$ cat src/rtl/chrono_pkg.sv
// Package: chrono_pkg
// Shared FSM state encoding, time field widths and count limits for the
// stopwatch controller and its time cascade.
package chrono_pkg;

    localparam int unsigned HOUR_W = 4;
    localparam int unsigned MIN_W  = 6;
    localparam int unsigned SEC_W  = 6;
    localparam int unsigned MS_W   = 10;

    localparam logic [HOUR_W-1:0] HOUR_MAX = 4'd9;
    localparam logic [MIN_W-1:0]  MIN_MAX  = 6'd59;
    localparam logic [SEC_W-1:0]  SEC_MAX  = 6'd59;
    localparam logic [MS_W-1:0]   MS_MAX   = 10'd999;

    typedef enum logic [1:0] {
        ST_IDLE     = 2'd0,
        ST_RUNNING  = 2'd1,
        ST_PAUSED   = 2'd2,
        ST_OVERFLOW = 2'd3
    } chrono_state_e;

    typedef struct packed {
        logic [HOUR_W-1:0] hours;
        logic [MIN_W-1:0]  minutes;
        logic [SEC_W-1:0]  seconds;
        logic [MS_W-1:0]   ms;
    } chrono_time_t;

    // True when the count shows 9:59:59.999, the last representable value.
    function automatic logic time_at_max(input chrono_time_t t);
        return (t.hours == HOUR_MAX) && (t.minutes == MIN_MAX) &&
               (t.seconds == SEC_MAX) && (t.ms == MS_MAX);
    endfunction

endpackage

$ cat src/rtl/chrono_time_cascade.sv
// Module: chrono_time_cascade
// Live H:MM:SS.mmm counter. Each tick advances one millisecond with carries
// ms -> s -> min -> h; at 9:59:59.999 ticks are ignored (no wrap).
module chrono_time_cascade
    import chrono_pkg::*;
(
    input  logic         clk,
    input  logic         rst_n,
    input  logic         tick_i,
    input  logic         clear_i,
    output chrono_time_t time_o,
    output logic         at_max_o
);

    logic [HOUR_W-1:0] hours_q, hours_d;
    logic [MIN_W-1:0]  minutes_q, minutes_d;
    logic [SEC_W-1:0]  seconds_q, seconds_d;
    logic [MS_W-1:0]   ms_q, ms_d;
    logic              at_max;

    assign time_o   = '{hours: hours_q, minutes: minutes_q, seconds: seconds_q, ms: ms_q};
    assign at_max   = time_at_max(time_o);
    assign at_max_o = at_max;

    // Next count: clear wins, otherwise a tick increments with cascaded carries.
    always_comb begin
        hours_d   = hours_q;
        minutes_d = minutes_q;
        seconds_d = seconds_q;
        ms_d      = ms_q;
        if (clear_i) begin
            hours_d   = '0;
            minutes_d = '0;
            seconds_d = '0;
            ms_d      = '0;
        end else if (tick_i && !at_max) begin
            if (ms_q == MS_MAX) begin
                ms_d = '0;
                if (seconds_q == SEC_MAX) begin
                    seconds_d = '0;
                    if (minutes_q == MIN_MAX) begin
                        minutes_d = '0;
                        hours_d   = hours_q + 1'b1;
                    end else begin
                        minutes_d = minutes_q + 1'b1;
                    end
                end else begin
                    seconds_d = seconds_q + 1'b1;
                end
            end else begin
                ms_d = ms_q + 1'b1;
            end
        end
    end

    // Count registers.
    always_ff @(posedge clk or negedge rst_n) begin
        if (!rst_n) begin
            hours_q   <= '0;
            minutes_q <= '0;
            seconds_q <= '0;
            ms_q      <= '0;
        end else begin
            hours_q   <= hours_d;
            minutes_q <= minutes_d;
            seconds_q <= seconds_d;
            ms_q      <= ms_d;
        end
    end

endmodule

$ cat src/rtl/chrono_controller.sv
// Module: chrono_controller
// Stopwatch sequencer: run/pause/overflow FSM, millisecond prescaler, live
// count (chrono_time_cascade) and a frame-coherent snapshot on the outputs.
// Define CHRONO_LAP_EN to add the lap port and the snapshot freeze flag.
module chrono_controller
    import chrono_pkg::*;
#(
    parameter int unsigned CLK_FREQ_HZ = 50_000_000,
    parameter int unsigned TICK_DIV    = CLK_FREQ_HZ / 1000
) (
    input  logic              clk,
    input  logic              rst_n,
    input  logic              start_stop,
    input  logic              clear,
    input  logic              frame_start,
`ifdef CHRONO_LAP_EN
    input  logic              lap,
`endif
    output logic [HOUR_W-1:0] hours,
    output logic [MIN_W-1:0]  minutes,
    output logic [SEC_W-1:0]  seconds,
    output logic [MS_W-1:0]   milliseconds,
    output logic              enable,
    output logic              running
);

    localparam int unsigned         PRESC_W    = (TICK_DIV > 1) ? $clog2(TICK_DIV) : 1;
    localparam logic [PRESC_W-1:0]  PRESC_LAST = PRESC_W'(TICK_DIV - 1);

    chrono_state_e      state_q, state_d;
    logic [PRESC_W-1:0] presc_q, presc_d;
    logic               tick;
    logic               casc_tick;
    logic               at_max;
    logic               snap_en;
    chrono_time_t       live_time;
    chrono_time_t       snap_q;
    logic               enable_q;
    logic               running_q;

    // Only RUNNING advances time, so a start pulse landing on the terminal
    // prescaler value cannot produce a tick in that cycle.
    assign tick      = (state_q == ST_RUNNING) && (presc_q == PRESC_LAST);
    assign casc_tick = tick && !clear;

    chrono_time_cascade u_cascade (
        .clk      (clk),
        .rst_n    (rst_n),
        .tick_i   (casc_tick),
        .clear_i  (clear),
        .time_o   (live_time),
        .at_max_o (at_max)
    );

    // FSM next state: clear has priority over start_stop from any state.
    always_comb begin
        state_d = state_q;
        if (clear) begin
            state_d = ST_IDLE;
        end else begin
            case (state_q)
                ST_IDLE:     if (start_stop) state_d = ST_RUNNING;
                ST_RUNNING: begin
                    if (start_stop)         state_d = ST_PAUSED;
                    else if (tick && at_max) state_d = ST_OVERFLOW;
                end
                ST_PAUSED:   if (start_stop) state_d = ST_RUNNING;
                ST_OVERFLOW: state_d = ST_OVERFLOW;
                default:     state_d = ST_IDLE;
            endcase
        end
    end

    // Prescaler next value: advances only while RUNNING, holds its phase in PAUSED.
    always_comb begin
        presc_d = presc_q;
        if (clear) begin
            presc_d = '0;
        end else if (state_q == ST_RUNNING) begin
            presc_d = tick ? '0 : presc_q + 1'b1;
        end
    end

    // FSM state and prescaler registers.
    always_ff @(posedge clk or negedge rst_n) begin
        if (!rst_n) begin
            state_q <= ST_IDLE;
            presc_q <= '0;
        end else begin
            state_q <= state_d;
            presc_q <= presc_d;
        end
    end

`ifdef CHRONO_LAP_EN
    logic freeze_q, freeze_d;

    // Lap freeze: toggled by lap while RUNNING; a pause or clear unfreezes.
    always_comb begin
        freeze_d = freeze_q;
        if (clear) begin
            freeze_d = 1'b0;
        end else if (state_q == ST_RUNNING) begin
            if (start_stop)  freeze_d = 1'b0;
            else if (lap)    freeze_d = ~freeze_q;
        end
    end

    // Freeze flag register.
    always_ff @(posedge clk or negedge rst_n) begin
        if (!rst_n) freeze_q <= 1'b0;
        else        freeze_q <= freeze_d;
    end

    assign snap_en = frame_start && !freeze_q;
`else
    assign snap_en = frame_start;
`endif

    // Output registers: snapshot takes the pre-tick live count on frame_start.
    always_ff @(posedge clk or negedge rst_n) begin
        if (!rst_n) begin
            snap_q    <= '0;
            enable_q  <= 1'b0;
            running_q <= 1'b0;
        end else begin
            if (snap_en)     snap_q   <= live_time;
            if (frame_start) enable_q <= 1'b1;
            running_q <= (state_d == ST_RUNNING);
        end
    end

    assign hours        = snap_q.hours;
    assign minutes      = snap_q.minutes;
    assign seconds      = snap_q.seconds;
    assign milliseconds = snap_q.ms;
    assign enable       = enable_q;
    assign running      = running_q;

endmodule

$ cat config.mk
export PLATFORM = ihp-sg13g2
export DESIGN_NAME = chrono_controller
export DESIGN_NICKNAME = d
export VERILOG_FILES = /design/src/rtl/chrono_pkg.sv /design/src/rtl/chrono_time_cascade.sv /design/src/rtl/chrono_controller.sv
export SDC_FILE = /design/constraint.sdc
export NUM_CORES = 1
export LEC_CHECK = 0
export ABC_AREA = 1
export BUFFER_PORTS_ARGS = -buffer_cell sg13g2_buf_2
export CAP_MARGIN = 20
export CORE_ASPECT_RATIO = 1.2
export CORE_MARGIN = 20
export CORE_UTILIZATION = 60
export CTS_BUF_LIST = sg13g2_buf_8 sg13g2_buf_16
export CTS_CLUSTER_SIZE = 7
export DETAILED_ROUTE_END_ITERATION = 10
export GPL_TIMING_DRIVEN = 0
export PLACE_DENSITY_LB_ADDON = 0.12
export SYNTH_ARGS = -nofsm -noshare
export SYNTH_HDL_FRONTEND = slang
export SYNTH_SLANG_ARGS = --single-unit
$ cat constraint.sdc
create_clock -name clk -period 2.21 [get_ports clk]
set_input_delay 0.442 -clock clk [delete_from_list [all_inputs] [get_ports clk]]
set_output_delay 0.442 -clock clk [all_outputs]
set_load 0.02 [all_outputs]
==> results of run 1 <==
[final timing paths]
kind / start / to / slack [ns]
setup / recovery: state_q[0] / u_cascade.minutes_q[2] / 0.58
hold / removal: minutes[2] / minutes[2] / 0.29
setup reg to reg: state_q[0] / u_cascade.minutes_q[2] / 0.58
hold reg to reg: minutes[2] / minutes[2] / 0.29
max in group asynchronous: rst_n / milliseconds[6] / 1.04
min in group asynchronous: rst_n / u_cascade.seconds_q[0] / 0.62
[critical path, delay by kind of cell, from the launching register on]
kind	cells	cell delay, ns
AO/OA/AOI/OAI	1	0.04
buffers and inverters	3	0.32
flip-flops	1	0.20
AND/OR/NAND/NOR	8	0.92
[final cells by class]
cell class	instances	area, um2	area share, %
buffer	12	107	1.44
clock buffer	17	749	10.1
clock inverter	8	43.5	0.585
inverter	40	218	2.92
multi-input combinational	258	2340	31.5
sequential	72	3530	47.4
timing repair buffer	55	455	6.12
[state kept, by name, summed over array words and instances, names as in the netlist]
name / flops
presc_q: 16
milliseconds: 10
u_cascade.ms_q: 10
minutes: 6
seconds: 6
u_cascade.minutes_q: 6
u_cascade.seconds_q: 6
hours: 4
u_cascade.hours_q: 4
state_q: 2
enable: 1
running: 1
[synthesized netlist by cell type]
| cell | n | area share [%] |
|---|---|---|
| nor2_2 | 6 | 1.1 |
| and3_1 | 1 | 0.20 |
| buf_1 | 9 | 1.1 |
| dfrbpq_1 | 72 | 57 |
| mux2_1 | 7 | 2.0 |
| nor3_1 | 26 | 3.8 |
| or3_1 | 1 | 0.20 |
| nand2_1 | 41 | 4.8 |
| nand2_2 | 7 | 1.2 |
| o21ai_1 | 27 | 4.0 |
| nor2b_1 | 7 | 1.0 |
| nand2b_1 | 4 | 0.59 |
| nor2_1 | 52 | 6.1 |
| and2_1 | 2 | 0.29 |
| nor3_2 | 3 | 0.79 |
| nand3_1 | 16 | 2.3 |
| inv_1 | 40 | 3.5 |
| a21oi_2 | 1 | 0.23 |
| nand3b_1 | 2 | 0.41 |
| or2_1 | 2 | 0.29 |
| nand4_1 | 9 | 1.6 |
| buf_2 | 2 | 0.29 |
| xnor2_1 | 5 | 1.2 |
| buf_8 | 1 | 0.38 |
| a21oi_1 | 39 | 5.7 |
[per-layer routing]
layer | vias to the layer above | part of all wire [%] | global-route usage [%]
Metal5 | - | 0 | 0
Metal3 | 54 | 43 | 11.7
Metal4 | 0 | 2.3 | 0.137
Metal2 | 1287 | 54 | 19.6
Metal1 | 1484 | - | -
[stage by stage]
stage          total power, mW  hold WS (ns)
2_1_floorplan             2.05         0.262
3_3_place_gp              2.13         0.275
3_5_place_dp              2.15         0.286
4_1_cts                   3.69         0.296
5_1_grt                   3.77         0.309
6_report                  3.67         0.293
[cell families after synthesis]
logic type / synth area share [%]
compound gates: 9.90
xor+xnor: 1.17
buf+inv: 5.24
flops: 56.9
mux: 2.05
simple gates: 24.7
[power groups by stage]
stage / registers, mW / clock network [mW] / logic [mW]
after global routing: 1.92 / 1.61 / 0.249
after floorplan: 1.95 / 0 / 0.101
after global placement: 1.92 / 0 / 0.209
final: 1.91 / 1.54 / 0.224
after CTS: 1.91 / 1.55 / 0.228
after detailed placement: 1.92 / 0 / 0.226
==> flow_metrics.py, run 1 <==
metrics = {
    "critical_path": {
        "r2r_cells": 12,
        "cp_slowest_stage_delay_ns": 0.20,
        "worstSetupPathType": "flop to flop",
        "setup.worst_path.end_class": "flop",
        "crit_fanout": 8,
        "crit_path_frequent_cell": "nand2_2",
        "cp_cell_sequence": "inv_1 -> nor2_2 -> nand2_2 -> nor3_2 -> nand2_2 -> nand2_2 -> nand2_2 -> nor2_2 -> buf_8 -> buf_1 -> nand2_1 -> o21ai_1",
        "worstPathRequired_ns": 2.37,
        "worst_path_max_delay_cell": "dfrbpq_1",
        "cp.arrival_ns": 1.79,
        "crit_path_start_kind": "flop",
    },
    "drt": {
        "viasPerCell": 6.11,
        "wl_metal3_um": 4540,
        "via_count": 2825,
        "drt_iter0_markers": 183,
        "wirelength_um": 10500,
        "routedWlPerCell_um": 22.8,
        "metal2_length_um": 5730,
        "post-route-drc-count": 0,
        "metal4_length_um": 246,
        "ant_nets": 0,
        "dr.pass1.iters": 4,
    },
    "cts": {
        "cts_resized": 0,
        "tritoncts": "built",
        "cts_buffers": 17,
        "htreeDepth": 4,
        "cts_hold_repair.buffers": 0,
        "clk_latency_ns": 0.29,
        "clkSinkCount": 72,
        "clk_path_buf_depth": 2,
        "root_buffer": "buf_8",
        "postCtsSetupRepairBufs": 0,
        "clk_pin_slew_ns": 0.03,
    },
    "layout": {
        "final_common_cell": "dfrbpq_1",
        "post-route-util_pct": 76.3,
        "layout-drive-gt1-share_pct": 14.7,
        "diodes": 0,
        "fill_cells": 412,
        "instances_no_fill": 462,
        "fin_nets": 461,
        "final_cell_mix": "72 x dfrbpq_1, 52 x nor2_1, 48 x inv_1",
        "area_growth_pct": 20.1,
        "final_area_um2": 7440,
    },
    "yosys": {
        "syn_area_per_cell_um2": 16.2,
        "synthesis.nets": 387,
        "syn_area_um2": 6200,
        "seq_area_frac_synth_pct": 56.9,
        "synth_cells": 382,
        "synth_warnings": 1,
        "synth-seq-cells": 72,
        "synth_cell_types": 25,
    },
    "hold_path": {
        "hold_class": "flop to flop",
        "min_path_cells": 2,
    },
    "timing": {
        "slew_viol_final": 0,
        "worstMarginPinSlew_ns": 0.261,
        "finalClockSkew_ns": 0.00598,
        "tns_ns": 0,
        "worst_slack_ns": 0.583,
        "finalCritPeriodShare_pct": 73.6,
        "finalSetupViolCount": 0,
        "fmax_mhz": 614,
        "slew_headroom_pct": 89.6,
        "hold_viol_final": 0,
        "drv_fanout": 1,
        "rsz0062_at_grt": "no",
        "fin_crit_ns": 1.63,
    },
    "die": {
        "pin_count": 33,
        "fp.dieW_um": 133,
        "start_util_pct": 63.5,
        "coreArea_um2": 9750,
        "die-area_um2": 20100,
        "core.rowCount": 28,
        "nWellTaps": 0,
        "die_y_um": 151,
    },
    "place": {
        "hpwl_um": 7750,
        "io_buffers": 31,
        "dp.cells": 437,
        "dpl_cell_area_um2": 6650,
        "place_congestion": 0.490,
        "dp_slack_ns": 0.370,
    },
    "power": {
        "combPwrFrac_pct": 6.1,
        "swShare_pct": 17.1,
        "peakVddDrop_v": 0.00509,
        "internal_power_mw": 3.05,
        "power_leakage_nw": 195,
        "power.switching_mw": 0.629,
        "p_seq_share_pct": 52.0,
        "p_per_area_nw_per_um2": 494,
        "p_clk_share_pct": 41.9,
    },
    "grt": {
        "grt_first_pass_wirelength_um": 17400,
        "grt_pass1_vias": 2896,
        "grt_usage_pct": 7.63,
        "antenna_found_initial": 0,
        "overflow": 0,
        "grt_max_degree": 17,
    },
    "outcome": {
        "violations": "fanout limit",
        "status": "finished, violations left",
    },
    "flow_run": {
        "maxCapViolCount": 0,
    },
}
No activity file was read; power rests on OpenSTA's default activity.
==> inputs of run 2 (changes only) <==
- ABC_AREA: 1 -> 0
- CORE_UTILIZATION: 60 -> 58
- clock period: 2.21 -> 1.6 ns (I/O delays scaled with it)
==> run 2 against run 1 <==
  * Clock power grew 37%
  * Die area grew 1.0%
  * Critical path depth shrank 4
  * The flow still finishes with violations (fanout limit)
  * Via count shrank 7.3%
  * First-iteration DRC count shrank 3.3%
  * Core utilization shrank 0.47 points
  * Clock skew shrank 0.0013 ns
  * Non-clock buffer count grew 12
==> flow_metrics.py, run 2 <==
metrics = {
    "outcome": {
        "status": "finished, violations left",
        "violations": "fanout limit",
    },
    "power": {
        "p_clk_share_pct": 45.4,
        "peakVddDrop_v": 0.00564,
        "power_leakage_nw": 205,
        "power_mw": 4.66,
        "internal_power_mw": 3.99,
        "p_per_area_nw_per_um2": 623,
        "swShare_pct": 14.4,
        "combPwrFrac_pct": 2.0,
        "power.switching_mw": 0.670,
        "p_seq_share_pct": 52.6,
    },
    "critical_path": {
        "cp_slowest_stage_delay_ns": 0.26,
        "worstReg2RegEnd": "running",
        "worst_path_max_delay_cell": "or4_1",
        "worstPathRequired_ns": 1.76,
        "cp.arrival_ns": 1.66,
        "crit_path_frequent_cell": "buf_1",
        "cp_top_family": "simple AND/OR/NAND/NOR gates",
        "crit_path_start_kind": "flop",
        "reg2reg_setup_slack_ns": 0.10,
        "crit_fanout": 6,
        "cp_cell_sequence": "nand3_1 -> or4_1 -> nor4_2 -> buf_1 -> buf_1 -> nand4_1 -> nand3b_1 -> a21oi_1",
        "worst-path-buf-inv": 2,
        "worstSetupPathType": "flop to flop",
        "reg2reg_from": "u_cascade.ms_q[0]",
        "setup.worst_path.end_class": "flop",
        "r2r_cells": 8,
    },
    "layout": {
        "diodes": 0,
        "post-route-util_pct": 75.8,
        "largest_reg_flops": 16,
        "largest_register": "presc_q",
        "final_cell_mix": "63 x dfrbpq_1, 40 x buf_1, 36 x buf_2",
        "final_common_cell": "dfrbpq_1",
        "fin_nets": 404,
        "layout-drive-gt1-share_pct": 17.8,
        "area_growth_pct": 23.0,
    },
    "yosys": {
        "ys_top_cells_by_count": "72 x dfrbpq_1, 32 x nor2_1, 26 x mux2_1, 22 x a21oi_1, 21 x nand2_1",
        "syn_area_per_cell_um2": 19.5,
        "seq_area_frac_synth_pct": 58.0,
        "synth-seq-cells": 72,
        "synth_cell_types": 30,
        "synth_area_leaders": "dfrbpq_1 58%, mux2_1 7.8%, nor2_1 3.8%",
        "synthesis.nets": 317,
        "syn_area_um2": 6080,
        "yosysMostFrequentCell": "dfrbpq_1",
        "yosysTopAreaCellShare_pct": 58.0,
        "ys.flop_type": "dfrbpq_1",
        "synth_cells": 312,
        "yosys.area.top_type": "dfrbpq_1",
        "synth_warnings": 1,
    },
    "die": {
        "core.rowCount": 28,
        "coreArea_um2": 9860,
        "pin_count": 33,
        "fp.dieW_um": 133,
        "start_util_pct": 61.7,
        "die_y_um": 152,
        "nWellTaps": 0,
        "die-area_um2": 20300,
    },
    "cts": {
        "cts_buffers": 17,
        "root_buffer": "buf_8",
        "clkSinkCount": 72,
        "htreeDepth": 4,
        "clk_latency_ns": 0.29,
        "clk_path_buf_depth": 2,
        "tritoncts": "built",
        "clk_pin_slew_ns": 0.03,
    },
    "grt": {
        "grt_usage_pct": 7.33,
        "grt_first_pass_wirelength_um": 16600,
        "grt.busiest_layer": "Metal2",
        "grt_pass1_vias": 2601,
        "overflow": 0,
        "grtUsagemetal4_pct": 0,
        "metal2_usage_pct": 19.5,
        "grt_max_degree": 17,
        "grtUsagemetal3_pct": 10.9,
        "antenna_found_initial": 0,
    },
    "drt": {
        "viasPerCell": 6.47,
        "via_count": 2619,
        "ant_nets": 0,
        "post-route-drc-count": 0,
        "drt_iter0_markers": 177,
        "wirelength_um": 10400,
        "routedWlPerCell_um": 25.8,
        "dr.pass1.iters": 4,
    },
    "hold_path": {
        "whs_endpoint": "milliseconds[5]",
        "min_path_cells": 2,
        "min_from": "frame_start",
        "hold_class": "input port to flop",
    },
    "timing": {
        "tns_ns": 0,
        "drv_fanout": 1,
        "finalClockSkew_ns": 0.00465,
        "finalCritPeriodShare_pct": 93.7,
        "finalSetupViolCount": 0,
        "fin_crit_ns": 1.50,
        "worstMarginPinSlew_ns": 0.313,
        "hold_viol_final": 0,
        "slew_headroom_pct": 87.5,
        "slew_viol_final": 0,
        "fmax_mhz": 667,
        "worst_hold_slack_ns": 0.246,
    },
    "place": {
        "hpwl_um": 7420,
        "place_congestion": 0.477,
        "io_buffers": 30,
    },
    "flow_run": {
        "maxCapViolCount": 0,
    },
}
run 2: layer usage:
metal	wire length (um)	part of all wire, %
Metal2	5840	56
Metal3	4280	41
Metal4	323	3.1
Metal5	0	0
run 2: worst max-delay path by stage:
stage	start	end	cells after the start
2_1_floorplan	presc_q[0]	u_cascade.minutes_q[5]	6
4_1_cts	u_cascade.seconds_q[3]	u_cascade.seconds_q[4]	8
5_1_grt	presc_q[1]	u_cascade.minutes_q[5]	8
3_3_place_gp	presc_q[0]	u_cascade.minutes_q[5]	6
3_5_place_dp	presc_q[0]	u_cascade.hours_q[1]	8
6_report	u_cascade.ms_q[0]	running	8
run 2: per-stage QoR:
stage	instances	area [um2]	setup slack, ns
final	405	7480	0.101
after global routing	405	7480	-0.0148
after CTS	395	7360	0.00864
after detailed placement	363	6500	-0.264
after global placement	342	6350	-0.114
after floorplan	312	6080	0.164
run 2: worst register-to-register path: stages, from the launching register on:
cell and delay (ns):
dfrbpq_2 0.22, nand3_1 0.13, or4_1 0.27, nor4_2 0.18, buf_1 0.11, buf_1 0.10
nand4_1 0.19, nand3b_1 0.10, a21oi_1 0.08
run 2: cell families after synthesis:
group           Yosys count  share of synthesized area (%)
compound gates           40                           6.00
flops                    72                           58.0
xor+xnor                 23                           5.49
mux                      26                           7.76
buf+inv                  21                           2.36
simple gates            130                           20.3
run 2: power groups by stage:
stage	clock network, mW	logic [mW]	registers (mW)
after floorplan	0	0.0427	2.47
after global placement	0	0.0798	2.47
after detailed placement	0	0.0924	2.47
after CTS	2.13	0.0931	2.45
after global routing	2.20	0.101	2.45
final	2.11	0.0915	2.45
run 2: layout make-up:
class | count | area (um2)
Clock buffer | 17 | 749
Buffer | 11 | 90.7
Clock inverter | 8 | 43.5
Timing Repair Buffer | 68 | 570
Multi-Input combinational cell | 219 | 2420
Inverter | 10 | 54.4
Sequential cell | 72 | 3540
Fill cell | 389 | 2380
run 2: what timing repair did:
item / CTS / global route
hold buffers: 0 / 0
endpoints found under the setup margin: 18 / 19
setup buffers: 7 / 10
pin swaps: 8 / 8
cloned: 0 / 0
hold endpoints to repair: 0 / 0
gates resized for setup: 2 / 15
==> inputs of run 3 (changes only) <==
- ABC_AREA: 0 -> 1
- CORE_UTILIZATION: 58 -> 59
- SYNTH_HIERARCHICAL: not set -> 1
==> run 3 against run 2 <==
  * The run still ends with fanout limit unresolved
  * Sequential share of layout area is 1.3 points lower
  * Synthesized area is 4.2% higher
  * Final cell count is 15% higher
  * Routed wire length is 5.0% higher
  * Non-clock buffer count is 15 lower
  * Fmax is 0.33% lower
  * Worst hold slack worse by 0.050 ns
  * Count of clock-buffer cells in the layout stayed put
  * Critical endpoint is now u_cascade/minutes_q[4]
  * Largest power group unchanged
  * Highest routed layer is now Metal5
==> flow_metrics.py, run 3 <==
metrics = {
    "grt": {
        "overflow": 0,
        "grtUsagemetal3_pct": 11.2,
        "grt_first_pass_wirelength_um": 17800,
        "grt_max_degree": 17,
        "grt_usage_pct": 7.75,
        "grtUsagemetal4_pct": 0,
        "metal2_usage_pct": 20.9,
        "grt.busiest_layer": "Metal2",
        "grt_pass1_vias": 2837,
        "antenna_found_initial": 0,
    },
    "yosys": {
        "synth_comb_area_leader": "simple AND/OR/NAND/NOR gates",
        "synth_cell_types": 26,
        "ys_top_cells_by_count": "72 x dfrbpq_1, 63 x nand2_1, 46 x inv_1, 37 x nor2_1, 27 x a21oi_1",
        "synth-seq-cells": 72,
        "synthesis.nets": 387,
        "yosys.area.top_type": "dfrbpq_1",
        "synth_xor_area_share_pct": 0.688,
        "synth-simple-area-share_pct": 24.0,
        "synth_area_leaders": "dfrbpq_1 56%, mux2_1 7.5%, nand2_1 7.2%",
        "syn_area_um2": 6330,
        "ys.flop_type": "dfrbpq_1",
        "synth_compound_area_share_pct": 6.74,
        "synth_cells": 382,
        "syn_area_per_cell_um2": 16.6,
        "yosysMostFrequentCell": "dfrbpq_1",
        "synth_mux_area_share_pct": 7.45,
        "seq_area_frac_synth_pct": 55.7,
        "yosysTopAreaCellShare_pct": 55.7,
        "synth_warnings": 4,
    },
    "power": {
        "p_clk_share_pct": 42.4,
        "p_seq_share_pct": 52.3,
        "power_leakage_nw": 217,
        "power.switching_mw": 0.797,
        "p_per_area_nw_per_um2": 648,
        "swShare_pct": 16.0,
        "combPwrFrac_pct": 5.3,
        "power_mw": 4.96,
        "internal_power_mw": 4.17,
        "peakVddDrop_v": 0.00836,
    },
    "critical_path": {
        "crit_fanout": 8,
        "crit_path_start_kind": "flop",
        "crit_path_frequent_cell": "nand2_2",
        "worstReg2RegEnd": "u_cascade/minutes_q[4]",
        "cp_cell_sequence": "inv_1 -> nor3_1 -> nand4_1 -> nor3_2 -> nand2_2 -> nand2_2 -> buf_4 -> nand2_2 -> nor2_2 -> buf_8 -> nand2_1 -> o21ai_1",
        "reg2reg_setup_slack_ns": 0.1,
        "r2r_cells": 12,
        "reg2reg_from": "presc_q[14]",
        "worstSetupPathType": "flop to flop",
        "endpoint": "u_cascade/minutes_q[4]",
        "cp_slowest_stage_delay_ns": 0.22,
        "cp.arrival_ns": 1.66,
        "worst_path_max_delay_cell": "dfrbpq_1",
        "worstPathRequired_ns": 1.75,
        "setup.worst_path.end_class": "flop",
        "crit_start": "presc_q[14]",
    },
    "cts": {
        "clk_pin_slew_ns": 0.03,
        "cts_hold_repair.buffers": 0,
        "clk_latency_ns": 0.30,
        "root_buffer": "buf_8",
        "tritoncts": "built",
        "htreeDepth": 4,
        "clkSinkCount": 72,
        "cts_buffers": 17,
        "clk_path_buf_depth": 2,
    },
    "layout": {
        "post-route-util_pct": 74.2,
        "instances_no_fill": 465,
        "final_common_cell": "dfrbpq_1",
        "area_growth_pct": 20.9,
        "diodes": 0,
        "largest_reg_flops": 16,
        "fin_nets": 464,
        "largest_register": "presc_q",
        "layout-drive-gt1-share_pct": 18.1,
        "final_cell_mix": "72 x dfrbpq_1, 63 x nand2_1, 54 x inv_1",
        "final_area_um2": 7650,
    },
    "outcome": {
        "violations": "fanout limit",
        "status": "finished, violations left",
    },
    "timing": {
        "finalSetupViolCount": 0,
        "fin_crit_ns": 1.50,
        "worstMarginPinSlew_ns": 0.349,
        "worst_hold_slack_ns": 0.196,
        "hold_viol_final": 0,
        "fmax_mhz": 665,
        "worst_slack_ns": 0.0963,
        "drv_fanout": 1,
        "slew_viol_final": 0,
        "tns_ns": 0,
        "finalClockSkew_ns": 0.0128,
        "slew_headroom_pct": 86.1,
        "finalCritPeriodShare_pct": 94.0,
    },
    "drt": {
        "post-route-drc-count": 0,
        "ant_nets": 0,
        "drt_iter0_markers": 201,
        "via_count": 2863,
        "dr.pass1.iters": 5,
        "routedWlPerCell_um": 23.6,
        "viasPerCell": 6.16,
        "wirelength_um": 11000,
    },
    "place": {
        "place_congestion": 0.474,
        "dp_slack_ns": -0.329,
        "dpl_cell_area_um2": 6770,
        "io_buffers": 31,
        "hpwl_um": 8160,
        "dp.cells": 435,
    },
    "die": {
        "pin_count": 33,
        "die_y_um": 153,
        "core.rowCount": 29,
        "die-area_um2": 20600,
        "nWellTaps": 0,
        "coreArea_um2": 10300,
        "fp.dieW_um": 135,
        "start_util_pct": 61.4,
    },
    "hold_path": {
        "hold_class": "input port to flop",
    },
    "flow_run": {
        "maxCapViolCount": 0,
    },
}
## run 3: how the worst min path moves through the flow
| stage | startpoint | to | slack [ns] | cells past startpoint |
|---|---|---|---|---|
| 2_1_floorplan | presc_q[9] | presc_q[9] | 0.27 | 2 |
| 3_3_place_gp | presc_q[9] | presc_q[9] | 0.29 | 2 |
| 3_5_place_dp | u_cascade/ms_q[1] | u_cascade/ms_q[1] | 0.29 | 2 |
| 4_1_cts | start_stop | state_q[0] | 0.19 | 2 |
| 5_1_grt | start_stop | state_q[0] | 0.19 | 2 |
| 6_report | start_stop | state_q[0] | 0.20 | 2 |
## run 3: cell type report
type                            count  area, um2
Sequential cell                    72       3530
Fill cell                         459       2660
Multi-Input combinational cell    252       2470
Clock buffer                       17        749
Timing Repair Buffer               58        519
Inverter                           52        294
Buffer                              6       47.2
Clock inverter                      8       43.5
## run 3: cells by family (layout without fill, tap and decap cells)
kind of cell | Yosys count | after routing
AND/OR/NAND/NOR | 176 | 176
flip-flops | 72 | 72
buffers and inverters | 58 | 141
AO/OA/AOI/OAI | 47 | 47
multiplexers | 26 | 26
XOR/XNOR | 3 | 3
## run 3: repair_timing
item | in CTS | in global routing
setup endpoints to repair | 16 | 16
pin swaps | 2 | 1
setup buffers | 3 | 2
resized for setup | 4 | 7
## run 3: power groups by stage
| stage | sequential (mW) | clock [mW] | combinational [mW] |
|---|---|---|---|
| after global placement | 2.61 | 0 | 0.236 |
| final | 2.59 | 2.11 | 0.264 |
| after floorplan | 2.63 | 0 | 0.124 |
| after global routing | 2.60 | 2.21 | 0.295 |
| after detailed placement | 2.61 | 0 | 0.255 |
| after CTS | 2.59 | 2.13 | 0.264 |
## run 3: worst max-delay path, delay by kind of cell (launching register included)
kind            cells  cell delay, ns
compound gates      1            0.05
buf+inv             3            0.28
flops               1            0.22
simple gates        8            0.81
## run 3: routing by layer
| layer | share of wire [%] | wire [um] |
|---|---|---|
| Metal4 | 5.3 | 583 |
| Metal3 | 39 | 4310 |
| Metal2 | 55 | 6070 |
| Metal5 | 0.11 | 12 |
